## config.mk

```make
export PLATFORM = asap7
export DESIGN_NAME = data_memory_sp
export DESIGN_NICKNAME = d
export VERILOG_FILES = /design/src/rtl/data_mem_pkg.sv /design/src/rtl/dmem_array.sv /design/src/rtl/data_memory_sp.sv
export SDC_FILE = /design/constraint.sdc
export NUM_CORES = 2
export LEC_CHECK = 0
export ABC_AREA = 0
export BUFFER_PORTS_ARGS = -buffer_cell BUFx2_ASAP7_75t_R
export CAP_MARGIN = 20
export CORE_ASPECT_RATIO = 0.8
export CORE_MARGIN = 2.5
export CORE_UTILIZATION = 38
export CORNER = TC
export CTS_CLUSTER_DIAMETER = 8
export DETAILED_ROUTE_END_ITERATION = 10
export PLACE_DENSITY = 0.61
export SYNTH_ARGS = -nofsm -noshare
export SYNTH_HDL_FRONTEND = slang
export SYNTH_HIERARCHICAL = 1
export SYNTH_MINIMUM_KEEP_SIZE = 0
export SYNTH_SLANG_ARGS = --single-unit
```

## constraint.sdc

```tcl
# times in ps, capacitances in fF
create_clock -name clk -period 660 [get_ports clk]
set_input_delay 132 -clock clk [delete_from_list [all_inputs] [get_ports clk]]
set_output_delay 132 -clock clk [all_outputs]
set_load 1 [all_outputs]
```

## src/rtl/data_mem_pkg.sv

```systemverilog
// Shared types and default geometry for the parametrised CPU data memory.
package data_mem_pkg;

   typedef enum logic {CLEAR, IDLE} state_t;

   localparam int DMEM_DATA_W = 8;
   localparam int DMEM_ADDR_W = 8;
   localparam int DMEM_DEPTH  = 256;

   // Index width for the storage array; a single-word memory still needs one bit.
   function automatic int idx_w(input int depth);
      return (depth > 1) ? $clog2(depth) : 1;
   endfunction

endpackage

```

## src/rtl/dmem_array.sv

```systemverilog
// Word storage with one write port and one registered, read-first read port.
module dmem_array #(
   parameter int DATA_W = 8,
   parameter int DEPTH  = 256,
   parameter int IDX_W  = 8
) (
   input  logic              clk,
   input  logic              we,
   input  logic [IDX_W-1:0]  waddr,
   input  logic [DATA_W-1:0] wdata,
   input  logic              re,
   input  logic [IDX_W-1:0]  raddr,
   output logic [DATA_W-1:0] rdata
);

   logic [DATA_W-1:0] mem [DEPTH];

   // Old contents are captured when a read and write hit the same word.
   always_ff @(posedge clk) begin
      if (we) mem[waddr] <= wdata;
      if (re) rdata <= mem[raddr];
   end

endmodule

```

## src/rtl/data_memory_sp.sv

```systemverilog
// Synchronous data memory: clear-after-reset FSM, range check and
// clear/user write-port arbitration around a block-RAM style array.
module data_memory_sp
   import data_mem_pkg::*;
#(
   parameter int DATA_W         = DMEM_DATA_W,
   parameter int ADDR_W         = DMEM_ADDR_W,
   parameter int DEPTH          = DMEM_DEPTH,
   parameter int CLEAR_ON_RESET = 1
) (
   input  logic              clk,
   input  logic              rst_n,
   input  logic [DATA_W-1:0] data_in,
   input  logic              wr,
   input  logic              rd,
   input  logic [ADDR_W-1:0] add,
   output logic [DATA_W-1:0] data_out,
   output logic              rd_valid,
   output logic              addr_err,
   output logic              busy
);

   localparam int IDX_W = idx_w(DEPTH);
   localparam logic [IDX_W-1:0] LAST = IDX_W'(DEPTH - 1);

   state_t            state;
   logic [IDX_W-1:0]  cnt;
   logic              in_range;
   logic              clr_we;
   logic              user_we;
   logic              user_re;
   logic              arr_we;
   logic [IDX_W-1:0]  arr_waddr;
   logic [DATA_W-1:0] arr_wdata;
   logic [DATA_W-1:0] arr_rdata;
   logic              rd_zero;

   assign in_range = ({1'b0, add} < (ADDR_W + 1)'(DEPTH));

   assign clr_we  = rst_n && (state == CLEAR);
   assign user_we = rst_n && (state == IDLE) && wr && in_range;
   assign user_re = rst_n && (state == IDLE) && rd && in_range;

   assign arr_we    = clr_we || user_we;
   assign arr_waddr = clr_we ? cnt : add[IDX_W-1:0];
   assign arr_wdata = clr_we ? '0 : data_in;

   dmem_array #(
      .DATA_W (DATA_W),
      .DEPTH  (DEPTH),
      .IDX_W  (IDX_W)
   ) u_array (
      .clk   (clk),
      .we    (arr_we),
      .waddr (arr_waddr),
      .wdata (arr_wdata),
      .re    (user_re),
      .raddr (add[IDX_W-1:0]),
      .rdata (arr_rdata)
   );

   // The array register is left unreset; rd_zero masks it after reset and
   // after an out-of-range read, so data_out is driven purely by flops.
   assign data_out = rd_zero ? '0 : arr_rdata;

   always_ff @(posedge clk) begin
      if (!rst_n) begin
         state    <= (CLEAR_ON_RESET != 0) ? CLEAR : IDLE;
         busy     <= (CLEAR_ON_RESET != 0);
         cnt      <= '0;
         rd_valid <= 1'b0;
         addr_err <= 1'b0;
         rd_zero  <= 1'b1;
      end else begin
         rd_valid <= 1'b0;
         addr_err <= 1'b0;
         case (state)
            CLEAR: begin
               if (cnt == LAST) begin
                  state <= IDLE;
                  busy  <= 1'b0;
                  cnt   <= '0;
               end else begin
                  cnt <= cnt + 1'b1;
               end
            end
            IDLE: begin
               busy <= 1'b0;
               if (rd) begin
                  rd_valid <= 1'b1;
                  rd_zero  <= !in_range;
               end
               addr_err <= (rd || wr) && !in_range;
            end
            default: begin
               state <= IDLE;
               busy  <= 1'b0;
            end
         endcase
      end
   end

endmodule

```

==> reports/summary.txt <==
==========================================================================
Synthesized Nets                                                     10900
Synth cell types                                                        44
Maximum clock rate                                                1.72 GHz
Hold Violations, Final                                                   0
Clock Skew                                                         20.6 ps
Site row count                                                         200
Pleak                                                              1.30 uW
Syn_area_per_cell                                                0.129 um2
Overall die area                                                  4310 um2
Post-cts gate resize count                                               0
Classification of the worst-slack hold path                   input port to flop
Width of the die                                                   72.8 um
Gp weighted congestion                                               0.586
Number of buffers created by CTS                                       118
Height of the die                                                  59.2 um
Number of DRC violations after detailed-routing iteration 0           2313
Async set-reset flop share out of synthesis                             0%
Largest net degree at the start of global routing                      108
RSZ-0062 raised after global routing                                    no
Overall global routing resource usage                                9.97%
Combined area of all synthesized cells                            1400 um2
Cells along the critical path                                 NAND2x1 > BUFx6f > AO21x1 > INVx1 > AND3x1 > BUFx3 > NAND2x1 > NOR2x1 > NOR2x1 > AO21x1
Via density                                                           8.84
Dominant cell by count in the synthesized netlist             AO21x1_ASAP7_75t_R
Status                                                           completed
Seq/Total Area, Yosys                                                43.2%
Worst slew margin relative to its limit                              10.8%
Number of nets in the final layout                                   10200
WL final                                                          37500 um
Routed Antenna Nets                                                      0
Buffer count from post-CTS setup fixing                                  0
Latest clock arrival within the worst-skew pair                     126 ps
Final Critical Period                                               581 ps
Number of ports placed on the die boundary                              31
Worst Path Required                                                 759 ps
Worst-Margin Slew                                                   286 ps
Endpoints failing setup                                                  0
Clock-pin slew on the worst setup and hold paths                     16 ps
Total core area                                                   3660 um2
Clock H-tree levels                                                      3
TritonCTS clock tree                                                  done
Vias in the first global route                                       82000
Slowest stage delay, CP                                              98 ps
First drt pass iteration count                                           5
Place WS                                                           9.74 ps
Synth top area share                                                 43.2%
PD cells                                                       6460 nW/um2
Maximum Capacitance Violations                                           0
Number of inserted diodes                                                0
CTS Root Cell                                                 BUFx16f_ASAP7_75t_R
Congestion Overflow GR                                                   0
Quantity of hold-fixing buffers added after cts                          0
Buffer depth of the longest clock path                                   3
Area leader, netlist                                          DFFHQNx1_ASAP7_75t_R
Share of post-route cells with drive strength above 1                20.3%
CP startpoint kind                                                    flop
Wire length per cell after detailed routing                        3.43 um
Top cell types by occurrence after synthesis                  AO21x1_ASAP7_75t_R, DFFHQNx1_ASAP7_75t_R, NOR2x1_ASAP7_75t_R, BUFx2_ASAP7_75t_R, NAND2x1_ASAP7_75t_R
Worst Hold Depth                                                         2
Sum of negative setup slack                                           0 ps
Leading post-synthesis cells by cell area                     DFFHQNx1_ASAP7_75t_R, AO21x1_ASAP7_75t_R, NOR2x1_ASAP7_75t_R
Area growth from synthesis to final layout                           3.14%
Crit path capture type                                                flop
Critical Path Slowest Stage Cell                              NOR2x1_ASAP7_75t_R
Crit path arrival time                                              680 ps
Initial core utilization                                             38.2%
Maximum fanout along the worst path                                     26
Depth of the most critical reg-to-reg path                              10
Clock sink total                                                      2068
Total number of yosys warnings                                          33
Utilization of the core after routing                                39.4%
Post-DP HPWL                                                      23700 um
Final number of max-transition violations                                0
Smallest setup slack after layout                                  79.0 ps
Synthesized instance count                                           10800
Quantity of I/O buffers inserted on ports                               29
Max VDD drop                                                     0.00370 V
Residual DRC count                                                       0
Via count of the routed design                                       96700
Primary FF master, synth                                      DFFHQNx1_ASAP7_75t_R
Crit Path Category                                            flop to flop
Period Utilization, post-route                                       88.0%
Register bit total from synthesis                                     2068
Wire length of the first global-routing pass                      52900 um
==========================================================================
-- layout by cell type, fill, tap and decap left out, types with 3 or more instances in the layout --
cell / netlist / layout
OAI21x1_ASAP7_75t_R: 183 / 183
CKINVDCx5p33_ASAP7_75t_R: 0 / 4
OA221x2_ASAP7_75t_R: 29 / 29
BUFx6f_ASAP7_75t_R: 7 / 75
BUFx2_ASAP7_75t_R: 947 / 36
DFFHQNx1_ASAP7_75t_R: 2068 / 2068
NOR2x1_ASAP7_75t_R: 2009 / 2009
AND3x1_ASAP7_75t_R: 152 / 152
OA31x2_ASAP7_75t_R: 4 / 4
OR2x2_ASAP7_75t_R: 358 / 358
AO22x1_ASAP7_75t_R: 4 / 4
AO221x1_ASAP7_75t_R: 69 / 69
BUFx3_ASAP7_75t_R: 66 / 180
OR5x1_ASAP7_75t_R: 3 / 3
AO211x2_ASAP7_75t_R: 4 / 4
AO33x2_ASAP7_75t_R: 43 / 43
AOI211x1_ASAP7_75t_R: 170 / 170
OA21x2_ASAP7_75t_R: 104 / 104
OR4x1_ASAP7_75t_R: 59 / 59
AOI21x1_ASAP7_75t_R: 20 / 20
AND2x2_ASAP7_75t_R: 361 / 361
INVx3_ASAP7_75t_R: 3 / 18
INVx5_ASAP7_75t_R: 0 / 9
INVx1_ASAP7_75t_R: 417 / 415
CKINVDCx8_ASAP7_75t_R: 0 / 3
OA33x2_ASAP7_75t_R: 57 / 57
OA211x2_ASAP7_75t_R: 603 / 603
INVx6_ASAP7_75t_R: 0 / 7
CKINVDCx6p67_ASAP7_75t_R: 0 / 3
BUFx4f_ASAP7_75t_R: 10 / 11
INVx8_ASAP7_75t_R: 0 / 7
AO21x1_ASAP7_75t_R: 2293 / 2293
BUFx24_ASAP7_75t_R: 0 / 129
AND4x1_ASAP7_75t_R: 14 / 14
OAI22x1_ASAP7_75t_R: 5 / 5
OR3x1_ASAP7_75t_R: 71 / 71
BUFx10_ASAP7_75t_R: 0 / 28
AO32x1_ASAP7_75t_R: 17 / 17
NAND2x1_ASAP7_75t_R: 677 / 677
-- worst max-delay path: cells and delay by family (launching register included) --
kind,cells,cell delay [ps]
AOI/OAI and AO/OA,2,69
and+or+nand+nor,5,300
buffers and inverters,3,112
DFF,1,72
-- layer usage --
| layer | vias up | GRT usage (%) | wire (um) |
|---|---|---|---|
| M1 | 35300 | - | - |
| M2 | 54500 | 25.0 | 15200 |
| M3 | 6468 | 18.7 | 16600 |
| M4 | 411 | 3.91 | 5140 |
| M5 | 10 | 1.07 | 557 |
| M6 | 0 | 0 | 20 |
| M7 | - | 0 | 0 |
-- final timing paths --
path / end / start / slack, ps
max: u_array/mem[85][3]$_DFFE_PP_ / state$_SDFF_PN0_ / 79
min: rd_valid$_SDFF_PN0_ / rd / 60
max reg2reg: u_array/mem[85][3]$_DFFE_PP_ / state$_SDFF_PN0_ / 79
min reg2reg: u_array/rdata[7]$_DFFE_PP_ / u_array/rdata[7]$_DFFE_PP_ / 62
-- logic make-up (layout without fill, tap and decap cells) --
kind of cell	Yosys count	in the layout	synth area share [%]
other	1	1	0.00313
AOI/OAI and AO/OA	3610	3610	26.6
and+or+nand+nor	3708	3708	23.3
buffers and inverters	1453	941	6.87
xor gates and xnor gates	2	2	0.0230
DFF	2068	2068	43.2
-- final cells by class --
type,count,area [um2]
Fill cell,16200,2220
Multi-Input combinational cell,7320,698
Sequential cell,2068,603
Clock buffer,165,61.1
Timing Repair Buffer,298,32.4
Inverter,421,18.8
Tap cell,602,17.6
Clock inverter,57,10.0
Tie cell,1,0.0437
-- metrics by stage --
step	instance area, um2	power (uW)	cells	hold WS [ps]
floorplan	1400	5650	10800	51.5
global placement	1370	5820	10700	60.7
detailed placement	1370	5830	10700	61.2
CTS	1440	9320	10900	22.4
global route	1440	9500	10900	44.1
finish	1440	9320	10900	59.8
-- report_power, final --
part	internal [uW]	total (uW)	switching, uW
clock network	2140	3590	1450
logic	648	1260	609
registers	4240	4470	228
total	7030	9320	2290
-- registers in the layout (all words and copies together), names as in the netlist --
| name | flops |
|---|---|
| u_array/rdata | 8 |
| u_array/mem | 2048 |
| state | 1 |
| rd_zero | 1 |
| cnt | 8 |
| rd_valid | 1 |
| busy | 1 |
No activity file was read; power rests on OpenSTA's default activity.
